Note: the PDK is modified. The flow below ran on ASAP7 with modified .lib files, in which the cells' delays, pin capacitances and power were randomly rescaled. The results are therefore not those of the original ASAP7. The other PDK files (.lef, .gds, wire RC) are unchanged.

`src/rtl/switch_flow_monitor_pkg.sv`:
```
// Shared types for the switch flow monitor.
// Error codes, capture FSM states and defaults.
package switch_flow_monitor_pkg;

    typedef enum logic [2:0] {
        COUNT_MISMATCH = 3'd0,
        OVERFLOW       = 3'd1,
        UNDERFLOW      = 3'd2,
        FLAG_MISMATCH  = 3'd3,
        GRANT_MULTI    = 3'd4,
        GRANT_NO_REQ   = 3'd5,
        STARVATION     = 3'd6
    } err_code_e;

    localparam int NUM_ERR      = 7;
    localparam int MON_MAX_WAIT = 16;

    typedef enum logic {
        CAP_IDLE,
        CAP_CAPTURED
    } cap_state_e;

endpackage

```
`src/rtl/switch_flow_monitor_if.sv`:
```
// Observed switch signals: per-port FIFO status
// and arbiter request/grant vectors.
interface switch_flow_monitor_if #(
    parameter int NUM_PORTS = 4,
    parameter int CNT_W     = 4
);
    logic [NUM_PORTS-1:0]       push;
    logic [NUM_PORTS-1:0]       pop;
    logic [NUM_PORTS*CNT_W-1:0] fifo_count;
    logic [NUM_PORTS-1:0]       fifo_empty;
    logic [NUM_PORTS-1:0]       fifo_full;
    logic [NUM_PORTS-1:0]       req;
    logic [NUM_PORTS-1:0]       grant;

    modport master (
        output push, pop, fifo_count,
        output fifo_empty, fifo_full,
        output req, grant
    );

    modport slave (
        input push, pop, fifo_count,
        input fifo_empty, fifo_full,
        input req, grant
    );
endinterface

```
`src/rtl/switch_flow_monitor_tracker.sv`:
```
// Per-port tracker: shadow occupancy, starvation
// counter, high-water mark and local error bits.
module flow_port_tracker
    import switch_flow_monitor_pkg::*;
#(
    parameter int DEPTH    = 8,
    parameter int CNT_W    = 4,
    parameter int MAX_WAIT = 16,
    parameter int WAIT_W   = 5
) (
    input  logic               clk,
    input  logic               rst,
    input  logic               push,
    input  logic               pop,
    input  logic [CNT_W-1:0]   count,
    input  logic               empty,
    input  logic               full,
    input  logic               req,
    input  logic               grant,
    output logic [NUM_ERR-1:0] err,
    output logic [CNT_W-1:0]   high_water
);

    localparam logic [CNT_W-1:0]  DEPTH_C = CNT_W'(DEPTH);
    localparam logic [WAIT_W-1:0] MAX_C   = WAIT_W'(MAX_WAIT);
    localparam logic [WAIT_W-1:0] LAST_C  = WAIT_W'(MAX_WAIT - 1);

    logic [CNT_W-1:0]  s_q;
    logic [CNT_W-1:0]  s_d;
    logic [CNT_W-1:0]  hw_q;
    logic [WAIT_W-1:0] w_q;
    logic [WAIT_W-1:0] w_d;
    logic              ovf;
    logic              unf;
    logic              starve;
    logic              cnt_mm;
    logic              flag_mm;
    logic              no_req;

    // Next shadow occupancy; blocked pushes/pops leave it unchanged.
    always_comb begin
        s_d = s_q;
        ovf = 1'b0;
        unf = 1'b0;
        unique case ({push, pop})
            2'b10: begin
                if (s_q == DEPTH_C) ovf = 1'b1;
                else                s_d = s_q + 1'b1;
            end
            2'b01: begin
                if (s_q == '0) unf = 1'b1;
                else           s_d = s_q - 1'b1;
            end
            2'b11: begin
                if (s_q == '0) begin
                    unf = 1'b1;
                    s_d = s_q + 1'b1;
                end
            end
            default: ;
        endcase
    end

    // Wait counter saturates; starvation fires only on the reaching step.
    always_comb begin
        w_d    = '0;
        starve = 1'b0;
        if (req && !grant) begin
            w_d    = (w_q == MAX_C) ? w_q : w_q + 1'b1;
            starve = (w_q == LAST_C);
        end
    end

    // Consistency of the observed FIFO against the shadow model.
    always_comb begin
        cnt_mm  = (count != s_q);
        flag_mm = (empty != (s_q == '0)) || (full != (s_q == DEPTH_C));
        no_req  = grant && !req;
    end

    assign err = {starve, no_req, 1'b0, flag_mm, unf, ovf, cnt_mm};
    assign high_water = hw_q;

    // Shadow count, wait counter and peak occupancy state.
    always_ff @(posedge clk) begin
        if (rst) begin
            s_q  <= '0;
            w_q  <= '0;
            hw_q <= '0;
        end else begin
            s_q <= s_d;
            w_q <= w_d;
            if (s_d > hw_q) hw_q <= s_d;
        end
    end

endmodule

```
`src/rtl/switch_flow_monitor.sv`:
```
// Switch flow monitor top: grant-vector checks,
// sticky error flags and first-error capture.
module switch_flow_monitor
    import switch_flow_monitor_pkg::*;
#(
    parameter int NUM_PORTS = 4,
    parameter int DEPTH     = 8,
    parameter int CNT_W     = $clog2(DEPTH + 1),
    parameter int MAX_WAIT  = MON_MAX_WAIT,
    parameter int WAIT_W    = $clog2(MAX_WAIT + 1),
    parameter int PORT_W    = $clog2(NUM_PORTS)
) (
    input  logic                         clk,
    input  logic                         rst,
    switch_flow_monitor_if.slave         mon,
    input  logic                         clr_err,
    output logic [NUM_PORTS*NUM_ERR-1:0] err_vec,
    output logic                         err_any,
    output logic                         first_valid,
    output logic [PORT_W-1:0]            first_port,
    output logic [2:0]                   first_code,
    output logic [NUM_PORTS*CNT_W-1:0]   high_water
);

    localparam int ERR_BITS = NUM_PORTS * NUM_ERR;

    logic [ERR_BITS-1:0] trk_err;
    logic [ERR_BITS-1:0] err_now;
    logic [ERR_BITS-1:0] err_q;
    logic                new_any;
    logic [PORT_W-1:0]   cap_port;
    logic [2:0]          cap_code;
    logic                load;
    cap_state_e          state_q;
    cap_state_e          state_d;
    logic [PORT_W-1:0]   port_q;
    logic [2:0]          code_q;

    for (genvar p = 0; p < NUM_PORTS; p++) begin : g_trk
        flow_port_tracker #(
            .DEPTH    (DEPTH),
            .CNT_W    (CNT_W),
            .MAX_WAIT (MAX_WAIT),
            .WAIT_W   (WAIT_W)
        ) u_trk (
            .clk        (clk),
            .rst        (rst),
            .push       (mon.push[p]),
            .pop        (mon.pop[p]),
            .count      (mon.fifo_count[p*CNT_W +: CNT_W]),
            .empty      (mon.fifo_empty[p]),
            .full       (mon.fifo_full[p]),
            .req        (mon.req[p]),
            .grant      (mon.grant[p]),
            .err        (trk_err[p*NUM_ERR +: NUM_ERR]),
            .high_water (high_water[p*CNT_W +: CNT_W])
        );
    end

    // Merge per-port errors with the multi-grant check on the lowest grant.
    always_comb begin
        logic found;
        err_now = trk_err;
        found   = 1'b0;
        if ($countones(mon.grant) > 1) begin
            for (int p = 0; p < NUM_PORTS; p++) begin
                if (mon.grant[p] && !found) begin
                    err_now[p*NUM_ERR + int'(GRANT_MULTI)] = 1'b1;
                    found = 1'b1;
                end
            end
        end
    end

    // Lowest set bit wins: bit order is port-major, code-minor.
    always_comb begin
        new_any  = |err_now;
        cap_port = '0;
        cap_code = '0;
        for (int p = NUM_PORTS - 1; p >= 0; p--) begin
            for (int c = NUM_ERR - 1; c >= 0; c--) begin
                if (err_now[p*NUM_ERR + c]) begin
                    cap_port = PORT_W'(p);
                    cap_code = 3'(c);
                end
            end
        end
    end

    // First-error FSM; a clear with a fresh error recaptures at once.
    always_comb begin
        state_d = state_q;
        load    = 1'b0;
        unique case (state_q)
            CAP_IDLE: begin
                if (new_any) begin
                    state_d = CAP_CAPTURED;
                    load    = 1'b1;
                end
            end
            CAP_CAPTURED: begin
                if (clr_err) begin
                    state_d = new_any ? CAP_CAPTURED : CAP_IDLE;
                    load    = new_any;
                end
            end
            default: state_d = CAP_IDLE;
        endcase
    end

    // Capture state register and captured port/code.
    always_ff @(posedge clk) begin
        if (rst) begin
            state_q <= CAP_IDLE;
            port_q  <= '0;
            code_q  <= '0;
        end else begin
            state_q <= state_d;
            if (load) begin
                port_q <= cap_port;
                code_q <= cap_code;
            end else if (state_d == CAP_IDLE) begin
                port_q <= '0;
                code_q <= '0;
            end
        end
    end

    // Sticky flags; new errors survive a same-cycle clear.
    always_ff @(posedge clk) begin
        if (rst)          err_q <= '0;
        else if (clr_err) err_q <= err_now;
        else              err_q <= err_q | err_now;
    end

    assign err_vec     = err_q;
    assign err_any     = |err_q;
    assign first_valid = (state_q == CAP_CAPTURED);
    assign first_port  = port_q;
    assign first_code  = code_q;

endmodule

```
`src/flat_wrapper.sv`:
```
// flat-port wrapper written by rule: the top's interface ports become plain ports
module switch_flow_monitor_flat import switch_flow_monitor_pkg::*;
#(
    parameter int NUM_PORTS = 4,
    parameter int DEPTH     = 8,
    parameter int CNT_W     = $clog2(DEPTH + 1),
    parameter int MAX_WAIT  = MON_MAX_WAIT,
    parameter int WAIT_W    = $clog2(MAX_WAIT + 1),
    parameter int PORT_W    = $clog2(NUM_PORTS)
)
  (clk, rst, clr_err, err_vec, err_any, first_valid, first_port, first_code, high_water, mon_push, mon_pop, mon_fifo_count, mon_fifo_empty, mon_fifo_full, mon_req, mon_grant);
  switch_flow_monitor_if #(.NUM_PORTS(NUM_PORTS), .CNT_W(CNT_W)) mon_i ();
  input  logic clk;
  input  logic rst;
  input  logic clr_err;
  output logic [NUM_PORTS*NUM_ERR-1:0] err_vec;
  output logic err_any;
  output logic first_valid;
  output logic [PORT_W-1:0] first_port;
  output logic [2:0] first_code;
  output logic [NUM_PORTS*CNT_W-1:0] high_water;
  input wire logic [$bits(mon_i.push)-1:0] mon_push;
  input wire logic [$bits(mon_i.pop)-1:0] mon_pop;
  input wire logic [$bits(mon_i.fifo_count)-1:0] mon_fifo_count;
  input wire logic [$bits(mon_i.fifo_empty)-1:0] mon_fifo_empty;
  input wire logic [$bits(mon_i.fifo_full)-1:0] mon_fifo_full;
  input wire logic [$bits(mon_i.req)-1:0] mon_req;
  input wire logic [$bits(mon_i.grant)-1:0] mon_grant;
  assign mon_i.push = mon_push;
  assign mon_i.pop = mon_pop;
  assign mon_i.fifo_count = mon_fifo_count;
  assign mon_i.fifo_empty = mon_fifo_empty;
  assign mon_i.fifo_full = mon_fifo_full;
  assign mon_i.req = mon_req;
  assign mon_i.grant = mon_grant;
  switch_flow_monitor #(.NUM_PORTS(NUM_PORTS), .DEPTH(DEPTH), .CNT_W(CNT_W), .MAX_WAIT(MAX_WAIT), .WAIT_W(WAIT_W), .PORT_W(PORT_W)) u_core (.clk(clk), .rst(rst), .mon(mon_i), .clr_err(clr_err), .err_vec(err_vec), .err_any(err_any), .first_valid(first_valid), .first_port(first_port), .first_code(first_code), .high_water(high_water));
endmodule
```
`config.mk`:
```
export PLATFORM = asap7
export DESIGN_NAME = switch_flow_monitor_flat
export DESIGN_NICKNAME = d
export VERILOG_FILES = /design/src/rtl/switch_flow_monitor_pkg.sv /design/src/rtl/switch_flow_monitor_if.sv /design/src/rtl/switch_flow_monitor_tracker.sv /design/src/rtl/switch_flow_monitor.sv /design/src/flat_wrapper.sv
export SDC_FILE = /design/constraint.sdc
export NUM_CORES = 1
export LEC_CHECK = 0
export BUFFER_PORTS_ARGS = -buffer_cell BUFx2_ASAP7_75t_R
export CAP_MARGIN = 10
export CORE_MARGIN = 1.2
export CORE_UTILIZATION = 60
export CORNER = TC
export CTS_BUF_LIST = BUFx4_ASAP7_75t_R
export DETAILED_ROUTE_END_ITERATION = 8
export GPL_TIMING_DRIVEN = 1
export PLACE_DENSITY = 0.84
export SYNTH_ARGS = -nofsm -noshare
export SYNTH_HDL_FRONTEND = slang
export SYNTH_SLANG_ARGS = --single-unit
export TC_NLDM_LIB_FILES = /design/modified/asap7sc7p5t_AO_RVT_TT_nldm_211120.lib /design/modified/asap7sc7p5t_INVBUF_RVT_TT_nldm_220122.lib /design/modified/asap7sc7p5t_OA_RVT_TT_nldm_211120.lib /design/modified/asap7sc7p5t_SIMPLE_RVT_TT_nldm_211120.lib /design/modified/asap7sc7p5t_SEQ_RVT_TT_nldm_220123.lib
```
`constraint.sdc`:
```
# times in ps, capacitances in fF
create_clock -name clk -period 660 [get_ports clk]
set_clock_uncertainty 10 [all_clocks]
set_input_delay 0 -clock clk [delete_from_list [all_inputs] [get_ports clk]]
set_output_delay 0 -clock clk [all_outputs]
set_load 5 [all_outputs]
```
`asap7_excerpts/config.mk`:
```
# Some lines of asap7/config.mk
# The design's config.mk overrides what is set with ?=.
export DONT_USE_CELLS          = *x1p*_ASAP7* *xp*_ASAP7*
export DONT_USE_CELLS          += SDF* ICG*
export IO_PLACER_H             ?= M4
export IO_PLACER_V             ?= M5
export MIN_ROUTING_LAYER       ?= M2
export MIN_CLK_ROUTING_LAYER   ?= M4
export MAX_ROUTING_LAYER       ?= M7
```
`asap7_excerpts/tech.lef`:
```
# Some lines of asap7/lef/asap7_tech_1x_201209.lef
LAYER M1
  TYPE ROUTING ;
  DIRECTION VERTICAL ;
  PITCH 0.036 ;
  WIDTH 0.018 ;
END M1
LAYER M2
  TYPE ROUTING ;
  DIRECTION HORIZONTAL ;
  WIDTH 0.018 ;
  PITCH 0.045 0.036 ;
END M2
LAYER M3
  TYPE ROUTING ;
  DIRECTION VERTICAL ;
  PITCH 0.036 ;
  WIDTH 0.018 ;
END M3
LAYER M4
  TYPE ROUTING ;
  DIRECTION HORIZONTAL ;
  PITCH 0.048 ;
  WIDTH 0.024 ;
END M4
LAYER M5
  TYPE ROUTING ;
  DIRECTION VERTICAL ;
  PITCH 0.048 ;
  WIDTH 0.024 ;
END M5
LAYER M6
  TYPE ROUTING ;
  DIRECTION HORIZONTAL ;
  PITCH 0.064 ;
  WIDTH 0.032 ;
END M6
LAYER M7
  TYPE ROUTING ;
  DIRECTION VERTICAL ;
  PITCH 0.064 ;
  WIDTH 0.032 ;
  TYPE ROUTING ;
  DIRECTION VERTICAL ;
END M7
# Some lines of asap7/lef/asap7sc7p5t_28_R_1x_220121a.lef
SITE asap7sc7p5t
  CLASS CORE ;
  SIZE 0.054 BY 0.270 ;
END asap7sc7p5t
```
`asap7_excerpts/setRC.tcl`:
```
# Some lines of asap7/setRC.tcl
# Resistance in kohm and capacitance in fF, per um of wire. Final timing uses extracted values instead.
set_layer_rc -layer M2 -resistance 4.62311E-02 -capacitance 1.84542E-01
set_layer_rc -layer M3 -resistance 3.63251E-02 -capacitance 1.53955E-01
set_layer_rc -layer M4 -resistance 2.03083E-02 -capacitance 1.89434E-01
set_layer_rc -layer M5 -resistance 1.93005E-02 -capacitance 1.71593E-01
set_layer_rc -layer M6 -resistance 1.18619E-02 -capacitance 1.76146E-01
set_layer_rc -layer M7 -resistance 1.25311E-02 -capacitance 1.47030E-01
set_wire_rc -signal -resistance 3.23151E-02 -capacitance 1.73323E-01
set_wire_rc -clock -resistance 5.13971E-02 -capacitance 1.44549E-01
```
`asap7_excerpts/modified/cells.lib`:
```
/* modified .lib (not the original values) */
/* Excerpt of the modified library that the flow read. It holds, for a selection of cell families,
   the type with the most total area after synthesis. Some cells of the worst setup path after
   layout are included. Some of that path's arcs have their delay table, with only the index points
   near the path's slews and loads. Of an arc's conditions, only those that set its delay on the
   path are kept. Further tables are examples, with their first few index points only. All files
   have the units and conditions of the first. Everything else is left out. */
/* /design/modified/asap7sc7p5t_AO_RVT_TT_nldm_211120.lib (modified) */
library (asap7sc7p5t_AO_RVT_TT_nldm_211120) {
  delay_model : table_lookup;
  capacitive_load_unit (1,ff);
  leakage_power_unit : "1pW";
  time_unit : "1ps";
  voltage_unit : "1V";
  nom_voltage : 0.7;
  lu_table_template (delay_template_7x7_x1) {
    variable_1 : input_net_transition;
    variable_2 : total_output_net_capacitance;
  }
  cell (AO21x1_ASAP7_75t_R) {
    area : 0.08748;
    leakage_power () {
      value : 67.9465;
    }
    pin (Y) {
      direction : output;
      function : "(A1 * A2) + (B)";
    }
    pin (A1) {
      direction : input;
      capacitance : 0.66723;
    }
    pin (A2) {
      direction : input;
      capacitance : 0.684024;
    }
    pin (B) {
      direction : input;
      capacitance : 0.684884;
    }
  }
  cell (AO221x1_ASAP7_75t_R) {
    area : 0.1458;
    pin (Y) {
      direction : output;
      function : "(A1 * A2) + (B1 * B2) + (C)";
      timing () {
        related_pin : "B1";
        timing_sense : positive_unate;
        timing_type : combinational;
        when : "(A1 * !A2 * B2 * !C)";
        cell_rise (delay_template_7x7_x1) {
          index_1 ("20, 40, 80");
          index_2 ("2.88, 5.76");
          values ( \
            "37.1, 48.6948", \
            "42.7142, 54.3391", \
            "50.4844, 62.2913" \
          );
        }
      }
    }
    pin (A1) {
      direction : input;
      capacitance : 0.566292;
    }
    pin (A2) {
      direction : input;
      capacitance : 0.525127;
    }
    pin (B1) {
      direction : input;
      capacitance : 0.621403;
    }
    pin (B2) {
      direction : input;
      capacitance : 0.581945;
    }
    pin (C) {
      direction : input;
      capacitance : 0.57799;
    }
  }
}
/* /design/modified/asap7sc7p5t_INVBUF_RVT_TT_nldm_220122.lib (modified) */
library (asap7sc7p5t_INVBUF_RVT_TT_nldm_211120) {
  lu_table_template (delay_template_7x7_x1) {
    variable_1 : input_net_transition;
    variable_2 : total_output_net_capacitance;
  }
  cell (BUFx2_ASAP7_75t_R) {
    area : 0.0729;
    leakage_power () {
      value : 143.247;
    }
    pin (Y) {
      direction : output;
      function : "A";
      timing () {
        related_pin : "A";
        timing_sense : positive_unate;
        timing_type : combinational;
        cell_rise (delay_template_7x7_x1) {
          index_1 ("5, 10");
          index_2 ("1.44, 2.88, 5.76");
          values ( \
            "13.8827, 16.6007, 21.4986", \
            "15.3399, 18.0009, 22.9885" \
          );
        }
      }
    }
    pin (A) {
      direction : input;
      capacitance : 0.705248;
    }
  }
  cell (INVx1_ASAP7_75t_R) {
    area : 0.04374;
    leakage_power () {
      value : 46.0429;
    }
    pin (Y) {
      direction : output;
      function : "!A";
      timing () {
        related_pin : "A";
        timing_sense : negative_unate;
        timing_type : combinational;
        cell_rise (delay_template_7x7_x1) {
          index_1 ("80, 160");
          index_2 ("2.88, 5.76");
          values ( \
            "54.237, 76.0474", \
            "74.2854, 104.679" \
          );
        }
      }
    }
    pin (A) {
      direction : input;
      capacitance : 0.762511;
    }
  }
}
/* /design/modified/asap7sc7p5t_OA_RVT_TT_nldm_211120.lib (modified) */
library (asap7sc7p5t_OA_RVT_TT_nldm_211120) {
  lu_table_template (delay_template_7x7_x1) {
    variable_1 : input_net_transition;
    variable_2 : total_output_net_capacitance;
  }
  power_lut_template (power_template_7x7_x1) {
    variable_1 : input_transition_time;
    variable_2 : total_output_net_capacitance;
  }
  cell (OA21x2_ASAP7_75t_R) {
    area : 0.10206;
    leakage_power () {
      value : 108.471;
    }
    pin (Y) {
      direction : output;
      function : "(A1 * B) + (A2 * B)";
      internal_power () {
        related_pin : "B";
        when : "(!A1 * A2)";
        rise_power (power_template_7x7_x1) {
          index_1 ("5, 10");
          index_2 ("1.44, 2.88, 5.76");
          values ( \
            "0.127008, 0.133145, 0.139372", \
            "0.1243, 0.130253, 0.136639" \
          );
        }
      }
    }
    pin (A1) {
      direction : input;
      capacitance : 0.560231;
    }
    pin (A2) {
      direction : input;
      capacitance : 0.59074;
    }
    pin (B) {
      direction : input;
      capacitance : 0.578381;
    }
  }
  cell (OAI21x1_ASAP7_75t_R) {
    area : 0.11664;
    pin (Y) {
      direction : output;
      function : "(!A1 * !A2) + (!B)";
      timing () {
        related_pin : "B";
        timing_sense : negative_unate;
        timing_type : combinational;
        when : "(!A1 * A2)";
        cell_rise (delay_template_7x7_x1) {
          index_1 ("10, 20");
          index_2 ("0.72, 1.44");
          values ( \
            "5.77792, 7.01128", \
            "7.6459, 9.33014" \
          );
        }
      }
    }
    pin (A1) {
      direction : input;
      capacitance : 1.12352;
    }
    pin (A2) {
      direction : input;
      capacitance : 0.962022;
    }
    pin (B) {
      direction : input;
      capacitance : 1.2632;
    }
  }
}
/* /design/modified/asap7sc7p5t_SIMPLE_RVT_TT_nldm_211120.lib (modified) */
library (asap7sc7p5t_SIMPLE_RVT_TT_nldm_211120) {
  lu_table_template (delay_template_7x7_x1) {
    variable_1 : input_net_transition;
    variable_2 : total_output_net_capacitance;
  }
  power_lut_template (power_template_7x7_x1) {
    variable_1 : input_transition_time;
    variable_2 : total_output_net_capacitance;
  }
  cell (AND3x1_ASAP7_75t_R) {
    area : 0.08748;
    leakage_power () {
      value : 102.775;
    }
    pin (Y) {
      direction : output;
      function : "(A * B * C)";
      timing () {
        related_pin : "A";
        timing_sense : positive_unate;
        timing_type : combinational;
        cell_rise (delay_template_7x7_x1) {
          index_1 ("40, 80");
          index_2 ("0.72, 1.44, 2.88");
          values ( \
            "29.7005, 33.3785, 39.6561", \
            "36.0259, 39.7114, 46.0404" \
          );
        }
      }
    }
    pin (A) {
      direction : input;
      capacitance : 0.589755;
    }
    pin (B) {
      direction : input;
      capacitance : 0.553015;
    }
    pin (C) {
      direction : input;
      capacitance : 0.55229;
    }
  }
  cell (NAND2x1_ASAP7_75t_R) {
    area : 0.08748;
    leakage_power () {
      value : 50.1795;
    }
    pin (Y) {
      direction : output;
      function : "(!A) + (!B)";
      timing () {
        related_pin : "A";
        timing_sense : negative_unate;
        timing_type : combinational;
        cell_rise (delay_template_7x7_x1) {
          index_1 ("5, 10, 20");
          index_2 ("0.72, 1.44, 2.88");
          values ( \
            "9.23562, 11.8738, 17.0193", \
            "10.7623, 13.4871, 18.6154", \
            "14.0181, 16.6915, 21.8834" \
          );
        }
      }
    }
    pin (A) {
      direction : input;
      capacitance : 1.30704;
    }
    pin (B) {
      direction : input;
      capacitance : 1.30724;
    }
  }
  cell (NOR2x1_ASAP7_75t_R) {
    area : 0.08748;
    leakage_power () {
      value : 64.009;
    }
    pin (Y) {
      direction : output;
      function : "(!A * !B)";
      timing () {
        related_pin : "A";
        timing_sense : negative_unate;
        timing_type : combinational;
        cell_rise (delay_template_7x7_x1) {
          index_1 ("5, 10, 20");
          index_2 ("0.72, 1.44");
          values ( \
            "7.78677, 10.1407", \
            "9.04829, 11.4208", \
            "11.0512, 13.6912" \
          );
        }
      }
      internal_power () {
        related_pin : "B";
        rise_power (power_template_7x7_x1) {
          index_1 ("5, 10, 20");
          index_2 ("0.72, 1.44");
          values ( \
            "0.139129, 0.141856", \
            "0.134718, 0.138914", \
            "0.13169, 0.133926" \
          );
        }
      }
    }
    pin (A) {
      direction : input;
      capacitance : 1.1015;
    }
    pin (B) {
      direction : input;
      capacitance : 1.1189;
    }
  }
  cell (OR3x1_ASAP7_75t_R) {
    area : 0.08748;
    pin (Y) {
      direction : output;
      function : "(A) + (B) + (C)";
      timing () {
        related_pin : "C";
        timing_sense : positive_unate;
        timing_type : combinational;
        cell_fall (delay_template_7x7_x1) {
          index_1 ("20, 40, 80, 160");
          index_2 ("0.72, 1.44");
          values ( \
            "28.0463, 31.2789", \
            "31.3654, 34.6298", \
            "36.1179, 39.5211", \
            "43.1524, 46.7908" \
          );
        }
      }
    }
    pin (A) {
      direction : input;
      capacitance : 0.561934;
    }
    pin (B) {
      direction : input;
      capacitance : 0.525409;
    }
    pin (C) {
      direction : input;
      capacitance : 0.525681;
    }
  }
  cell (OR4x1_ASAP7_75t_R) {
    area : 0.10206;
    leakage_power () {
      value : 53.2961;
    }
    pin (Y) {
      direction : output;
      function : "(A) + (B) + (C) + (D)";
    }
    pin (A) {
      direction : input;
      capacitance : 0.566366;
    }
    pin (B) {
      direction : input;
      capacitance : 0.524262;
    }
    pin (C) {
      direction : input;
      capacitance : 0.520388;
    }
    pin (D) {
      direction : input;
      capacitance : 0.53887;
    }
  }
  cell (XOR2x2_ASAP7_75t_R) {
    area : 0.16038;
    leakage_power () {
      value : 212.973;
    }
    pin (Y) {
      direction : output;
      function : "(A * !B) + (!A * B)";
      timing () {
        related_pin : "A";
        timing_sense : positive_unate;
        timing_type : combinational;
        when : "!B";
        cell_rise (delay_template_7x7_x1) {
          index_1 ("5, 10");
          index_2 ("1.44, 2.88, 5.76");
          values ( \
            "23.5173, 27.5057, 34.3412", \
            "24.7488, 28.7345, 35.5699" \
          );
        }
      }
    }
    pin (A) {
      direction : input;
      capacitance : 0.911629;
    }
    pin (B) {
      direction : input;
      capacitance : 0.962311;
    }
  }
}
/* /design/modified/asap7sc7p5t_SEQ_RVT_TT_nldm_220123.lib (modified) */
library (asap7sc7p5t_SEQ_RVT_TT_nldm_220123) {
  lu_table_template (delay_template_7x7) {
    variable_1 : input_net_transition;
    variable_2 : total_output_net_capacitance;
  }
  power_lut_template (passive_power_template_7x1) {
    variable_1 : input_transition_time;
  }
  cell (DFFHQNx1_ASAP7_75t_R) {
    area : 0.2916;
    leakage_power () {
      value : 232.034;
    }
    pin (QN) {
      direction : output;
      function : "IQN";
      timing () {
        related_pin : "CLK";
        timing_sense : non_unate;
        timing_type : rising_edge;
        cell_fall (delay_template_7x7) {
          index_1 ("20, 40, 80");
          index_2 ("5.76, 11.52, 23.04");
          values ( \
            "79.4395, 100.899, 140.588", \
            "85.2946, 106.77, 146.449", \
            "93.3532, 114.819, 154.498" \
          );
        }
      }
    }
    pin (CLK) {
      direction : input;
      capacitance : 0.598167;
      internal_power () {
        when : "(!D * !QN)";
        fall_power (passive_power_template_7x1) {
          index_1 ("5, 10");
          values ( \
            "0.510715, 0.50766" \
          );
        }
      }
    }
    pin (D) {
      direction : input;
      capacitance : 0.704116;
    }
    ff (IQN,IQNN) {
      clocked_on : "CLK";
      next_state : "!D";
    }
  }
}
```
Results with the modified .lib:
* Yosys cells after proc, flatten, opt, wreduce, memory -nomap -nowiden
Cells that the tools add are included.
** Word-level totals
- Input port bits :: 43
- Output and inout port bits :: 51
- Bits in registers :: 86
- Logic and storage cells :: 234
** Cells by class
- Eq/ne operators :: 37
- Reductions and logical operators :: 40
- Order comparisons :: 5
- Add/sub/neg operators :: 15
- Mux-type cells :: 115
- Bitwise gates (word level) :: 6
** Operators by type and width (number)
- 3-bit 2-to-1 mux :: 30
- 2-bit 2-to-1 mux :: 30
- 28-bit OR reduction :: 2
- 4-bit 2-to-1 mux :: 12
- 4-bit case mux with 3 select lines :: 4
- 1-bit 2-to-1 mux :: 36
- 32-bit adder :: 1
- 32-bit by 2-bit greater-than comparator with 1-bit output, second input constant :: 1
- 28-bit 2-to-1 mux :: 1
- 28-bit bitwise OR :: 1
- 5-bit by 1-bit adder with 5-bit output, second input constant :: 4
- 5-bit by 4-bit equality test with 1-bit output, second input constant :: 4
- 5-bit equality test, second input constant :: 4
- 4-bit by 1-bit adder with 4-bit output, second input constant :: 4
- 2-bit equality test, second input constant :: 8
- 4-bit equality test, second input constant :: 4
- 4-bit greater-than comparator :: 4
- 4-bit logical NOT :: 4
- 4-bit inequality test :: 4
- 2-bit OR reduction :: 8
- 4-bit by 1-bit subtractor with 4-bit output, second input constant :: 4
- 1-bit logical AND :: 11
- 1-bit logical NOT :: 11
- 2-bit by 1-bit equality test with 1-bit output, second input constant :: 4
- other kinds (6) :: 22

* Logic depth before layout (Yosys ltp)
- Depth after elaboration :: 43
- Mapped depth :: 9
- Mapped depth without buffers :: 7

* Hierarchy
From an unflattened synthesis, not the netlist that was laid out.
** Unflattened totals
- Cell total of the unflattened synthesis :: 815
- Area total of the unflattened synthesis :: 96.068 um^2
** Modules (own cells, without submodules)
- flow_port_tracker :: cells an instance 146, instances 4, seq. area each 3.791 um^2, area each 17.423 um^2
- switch_flow_monitor :: cells an instance 231, instances 1, seq. area each 9.914 um^2, area each 26.375 um^2

* Worst setup path before layout
Ideal clock, no wire load.
- Path kind :: reg2reg
- From :: register u_core.g_trk[0].u_trk.s_q[0]
- To :: register u_core.g_trk[0].u_trk.hw_q[2]
- Data required time :: 634.6 ps
- Buffers on the path :: 0
- Slack :: 316.6 ps
- Period minus slack after synthesis :: 343.4 ps
- Stages on the path, launching flop included :: 8
- Arrival :: 318.0 ps
- Library setup time :: 15.4 ps
- Cell sequence :: DFFHQNx1 INVx1 AND3x1 OR3x1 AO33x2 AND4x1 AO221x1 OA21x2
** On the way
- Cells in the longest elaborated chain, start to end :: 4
- Elaborated cells on any way between the ends :: 9
- Classes of those cells :: add/sub (2); order compare (1); eq/ne (1); mux (4); reduce/logical (1)
** Ends and longest elaborated chain
- start, declared :: RTL line switch_flow_monitor_tracker.sv:28 : logic [CNT_W-1:0] s_q;
- start signal, assigned :: RTL line switch_flow_monitor_tracker.sv:87 : s_q <= '0;
- start signal, assigned :: RTL line switch_flow_monitor_tracker.sv:91 : s_q <= s_d;
- 4-bit by 1-bit adder with 4-bit output (tied with other cells) :: RTL line switch_flow_monitor_tracker.sv:48, switch_flow_monitor_tracker.sv:57
- 4-bit 2-to-1 mux (on tied branches) :: RTL line switch_flow_monitor_tracker.sv:55, switch_flow_monitor_tracker.sv:51, switch_flow_monitor_tracker.sv:47
- 4-bit case mux with 3 select lines * :: RTL line switch_flow_monitor_tracker.sv:45 : unique case ({push, pop})
- 4-bit greater-than comparator :: RTL line switch_flow_monitor_tracker.sv:93 : if (s_d > hw_q) hw_q <= s_d;
- end signal, assigned :: RTL line switch_flow_monitor_tracker.sv:89 : hw_q <= '0;
- end signal, assigned :: RTL line switch_flow_monitor_tracker.sv:93
- end, declared :: RTL line switch_flow_monitor_tracker.sv:30 : logic [CNT_W-1:0] hw_q;
Every way passes the cells marked *; elsewhere a longest branch is shown, timed or not.
A chain may end at the register's enable or synchronous reset.

* Worst setup path in the final report
- From :: register u_core.g_trk[1].u_trk.s_q[0]
- To :: register u_core.g_trk[1].u_trk.hw_q[3]
** On the way
- Cells in the longest elaborated chain, start to end :: 4
- Elaborated cells on any way between the ends :: 9
- Classes of those cells :: add/sub (2); order compare (1); eq/ne (1); mux (4); reduce/logical (1)
** Ends and longest elaborated chain (RTL line)
- start, declared :: switch_flow_monitor_tracker.sv:28
- start signal, assigned :: switch_flow_monitor_tracker.sv:87
- start signal, assigned :: switch_flow_monitor_tracker.sv:91
- 4-bit by 1-bit adder with 4-bit output (tied with other cells) :: switch_flow_monitor_tracker.sv:48, switch_flow_monitor_tracker.sv:57
- 4-bit 2-to-1 mux (on tied branches) :: switch_flow_monitor_tracker.sv:55, switch_flow_monitor_tracker.sv:51, switch_flow_monitor_tracker.sv:47
- 4-bit case mux with 3 select lines * :: switch_flow_monitor_tracker.sv:45
- 4-bit greater-than comparator :: switch_flow_monitor_tracker.sv:93
- end signal, assigned :: switch_flow_monitor_tracker.sv:89
- end signal, assigned :: switch_flow_monitor_tracker.sv:93
- end, declared :: switch_flow_monitor_tracker.sv:30
Marked as above.

* Cells and area after synthesis, for the excerpt's cell types
** Instances and area
- DFFHQNx1 :: number 86, total area 25.078 um^2
- OA21x2 :: number 49, total area 5.001 um^2
- NOR2x1 :: number 49, total area 4.287 um^2
- INVx1 :: number 96, total area 4.199 um^2
- AND3x1 :: number 47, total area 4.112 um^2
- XOR2x2 :: number 22, total area 3.528 um^2
- NAND2x1 :: number 35, total area 3.062 um^2
- OR4x1 :: number 26, total area 2.654 um^2
- AO21x1 :: number 30, total area 2.624 um^2
- OR3x1 :: number 28, total area 2.449 um^2
- BUFx2 :: number 23, total area 1.677 um^2
- AO221x1 :: number 9, total area 1.312 um^2
- OAI21x1 :: number 11, total area 1.283 um^2
- other types (29) :: number 189, total area 23.678 um^2
- total :: number 700, total area 84.943 um^2

* Cell delays on the worst setup path of the routed design
Loads are pin plus wire capacitance. Wire resistance can move a delay away from a plain table lookup.
** Start of the path
- Path kind :: reg2reg
- Launch clock arrival :: 56.0 ps
** Arc by arc
- DFFHQNx1 :: timing arc CLK->QN, transitions rise->fall, wire delay to the input 0.0 ps, input transition 24.1 ps, load 9.89 fF, arc delay 95.2 ps, arrival at the output 151.3 ps
- INVx1 :: timing arc A->Y, transitions fall->rise, wire delay to the input 0.4 ps, input transition 87.7 ps, load 4.01 fF, arc delay 65.0 ps, arrival at the output 216.7 ps
- AND3x1 :: timing arc A->Y, transitions rise->rise, wire delay to the input 0.3 ps, input transition 79.6 ps, load 2.68 fF, arc delay 45.0 ps, arrival at the output 261.9 ps
- AO221x1 :: timing arc B1->Y, transitions rise->rise, wire delay to the input 0.3 ps, input transition 29.8 ps, load 4.29 fF, arc delay 45.4 ps, arrival at the output 307.7 ps
- AO32x1 :: timing arc B2->Y, transitions rise->rise, wire delay to the input 0.3 ps, input transition 45.0 ps, load 1.24 fF, arc delay 32.9 ps, arrival at the output 340.9 ps
- AOI211x1 :: timing arc C->Y, transitions rise->fall, wire delay to the input 0.1 ps, input transition 18.4 ps, load 3.76 fF, arc delay 21.9 ps, arrival at the output 362.9 ps
- OR3x1 :: timing arc C->Y, transitions fall->fall, wire delay to the input 0.3 ps, input transition 60.4 ps, load 1.41 fF, arc delay 36.9 ps, arrival at the output 400.1 ps
- OAI21x1 :: timing arc B->Y, transitions fall->rise, wire delay to the input 0.1 ps, input transition 17.9 ps, load 0.79 fF, arc delay 7.4 ps, arrival at the output 407.6 ps
** At the end point
- Arrival :: 407.7 ps
- Data required time :: 690.4 ps
- Slack :: 282.7 ps

Results with the modified .lib:
==> flow_metrics.py <==
metrics = {
    "sta": {
        "hold_ws_ps": -0.277,
        "setup_tns_ps": 0,
        "post-route-period-util": 0.572,
        "rsz0062_at_grt": "false",
        "final.setup.worst_slack_ps": 283,
        "post-route-min-period_ps": 377,
        "tightest_slew_ps": 200,
        "finalMaxSlewViolations": 0,
        "setup_viol_count_final": 0,
        "fmax_mhz": 2650,
        "max-slew-margin-rel": 0.375,
        "final_hold_viol_count": 1,
    },
    "clock_tree": {
        "numCtsBuffers": 9,
        "cts_tree": "done",
        "hold_buffers": 48,
        "path_clk_slew_ps": 24,
        "htreeDepth": 3,
        "clockBufferDepth": 2,
        "cts-root-buf": "BUFx4",
        "insertion_delay_ps": 57,
        "cts_resized": 0,
        "cts_sinks": 86,
        "cts_setup_buffers": 0,
    },
    "cells_and_area": {
        "final_common_cell": "BUFx2",
        "area_delta_synth_final_pct": 13.8,
        "most-common-layout-cells": "BUFx2 (143), INVx1 (96), DFFHQNx1 (86), NOR2x1 (49), OA21x2 (49)",
        "nFillCells": 682,
        "num_antenna_cells": 0,
        "layout-drive-gt1-share": 0.391,
        "nets": 866,
    },
    "synthesis": {
        "synth_seq_cells": 86,
        "yosysUniqueCellTypes": 42,
        "synth-xor-area-share": 0.0613,
        "synth_nets": 743,
        "synth_compound_area_frac": 0.232,
        "synth_comb_area_leader": "simple AND/OR/NAND/NOR gates",
        "synthCells": 700,
        "yosysSeqAreaShare": 0.295,
        "synthFlopType": "DFFHQNx1",
        "avgSynthCellArea_um2": 0.121,
        "synthArstFlopShare": 0,
        "synth_fa_ha_area_frac": 0,
        "yosysWarningCount": 1,
        "synthSimpleGateAreaFrac": 0.327,
        "netlist_area_um2": 84.9,
    },
    "detailed_routing": {
        "dr.pass1.iters": 4,
        "drt_wl_total_mm": 1.82,
        "ant_nets": 0,
        "drc": 0,
        "num_vias": 6829,
        "routedWlPerCell_um": 1.99,
        "drt_iter0_markers": 150,
        "via_per_inst": 7.47,
    },
    "global_routing": {
        "grt_pass1_vias": 6499,
        "grt_pass1_wl_mm": 2.95,
        "track_usage": 0.107,
        "overflow": 0,
        "grt_max_degree": 41,
    },
    "outcome": {
        "failed_checks": "negative hold slack",
        "outcome": "finished, violations left",
    },
    "critical_path": {
        "crit_type": "flop to flop",
        "max_stage_delay_ps": 95,
        "cp.required_ps": 690,
        "worstPathMaxFanout": 10,
        "cp-start-kind": "flop",
        "crit_slowest_cell": "DFFHQNx1",
        "cp_top_family": "compound AO/OA/AOI/OAI gates",
        "path_cells": "INVx1 -> AND3x1 -> AO221x1 -> AO32x1 -> AOI211x1 -> OR3x1 -> OAI21x1",
        "cp.arrival_ps": 408,
        "path_buf_inv": 1,
        "crit_path_end_kind": "flop",
    },
    "floorplan": {
        "io_pins": 94,
        "core-area_um2": 137,
        "row_count": 43,
        "die_h_um": 14.3,
        "start_util": 0.619,
        "die-area_um2": 204,
        "die_w_um": 14.3,
    },
    "placed_design": {
        "port_buffers": 93,
        "gp_congestion": 0.575,
        "place_hpwl_mm": 1.36,
        "pre_cts_slack_ps": 289,
    },
    "job": {
        "cap_viol_max_count": 0,
    },
    "power": {
        "powerDensity_mw_per_mm2": 3720,
        "peakVddDrop_uv": 1850,
        "p_leak_nw": 73.0,
    },
    "hold_path": {
        "hp-class": "input port to flop",
    },
}
cells in the mapped netlist (all sizes together) (5+ instances only):
cell / n / share of area
AOI211: 6 / 0.012
OR2: 18 / 0.019
OR3: 28 / 0.029
AND5: 12 / 0.016
AND2: 37 / 0.039
XNOR2: 5 / 0.0094
OA211: 10 / 0.014
OA21: 49 / 0.059
AOI21: 8 / 0.011
XOR2: 27 / 0.052
INV: 99 / 0.051
NOR2: 49 / 0.050
AOI221: 7 / 0.017
DFFHQN: 86 / 0.30
AO21: 30 / 0.031
AND3: 48 / 0.051
OA31: 7 / 0.018
AO32: 6 / 0.0082
AO221: 9 / 0.015
NAND2: 35 / 0.036
OAI21: 11 / 0.015
NAND3: 8 / 0.015
OR4: 26 / 0.031
AND4: 24 / 0.029
BUF: 33 / 0.033
layer usage:
layer  wire length [µm]  GRT usage
M5                   64     0.0350
M6                    0          0
M2                  654      0.228
M7                    0          0
M3                  925      0.225
M4                  173     0.0270
cells by family after synthesis:
group,count (synthesis)
AOI/OAI and AO/OA,158
xor gates and xnor gates,32
and+or+nand+nor,292
DFF,86
buffers and inverters,132
sequential cells by signal (all words and copies together), names as in the netlist:
signal,cells
u_core.err_vec,28
u_core.first_port,2
u_core.first_valid,1
u_core.first_code,3
u_core.g_trk.u_trk.high_water,16
u_core.g_trk.u_trk.s_q,16
u_core.g_trk.u_trk.w_q,20
power breakdown:
group          total, mW  internal (mW)  switching [mW]
combinational      0.112         0.0453          0.0665
sequential         0.159          0.148          0.0115
clock             0.0880         0.0237          0.0642
total              0.359          0.217           0.142
worst register-to-register path: cells and delay by family (launching register included):
kind                   cells  stage delay, ps
AO/OA/AOI/OAI              4             108
buffers and inverters      1              65
AND/OR/NAND/NOR            2              82
flip-flops                 1              95
metrics by stage:
stage                     cell area, µm²  cells  power [mW]  hold slack (ps)   util
final                               96.7    914       0.359           -0.277  0.704
after global placement              91.6    848       0.269             31.4  0.667
after floorplan                     84.9    700       0.250            -13.8      -
after global routing                96.7    914       0.370            0.163  0.704
after CTS                           96.5    912       0.358           0.0968  0.703
after detailed placement            91.6    848       0.271             32.1  0.667
area by class of cell:
cell class                 instances  area (µm²)  area share
clock buffer                      10        1.02      0.0106
clock inverter                     6       0.394     0.00407
inverter                          99        4.37      0.0452
multi-input combinational        482        52.7       0.545
sequential                        86        25.1       0.259
tap                               86        2.51      0.0259
timing repair buffer             145        10.6       0.110
path summary, 6_finish.rpt:
check	from	to	slack [ps]	cells past startpoint
max	u_core.g_trk[1].u_trk.s_q[0]$_SDFF_PP0_	u_core.g_trk[1].u_trk.high_water[3]$_SDFFE_PP0N_	283	7
min	clr_err	u_core.first_port[0]$_SDFFE_PP0P_	-0.3	4
max reg2reg	u_core.g_trk[1].u_trk.s_q[0]$_SDFF_PP0_	u_core.g_trk[1].u_trk.high_water[3]$_SDFFE_PP0N_	283	7
min reg2reg	u_core.g_trk[1].u_trk.high_water[3]$_SDFFE_PP0N_	u_core.g_trk[1].u_trk.high_water[3]$_SDFFE_PP0N_	52	2
(Power assumes the default switching activity.)
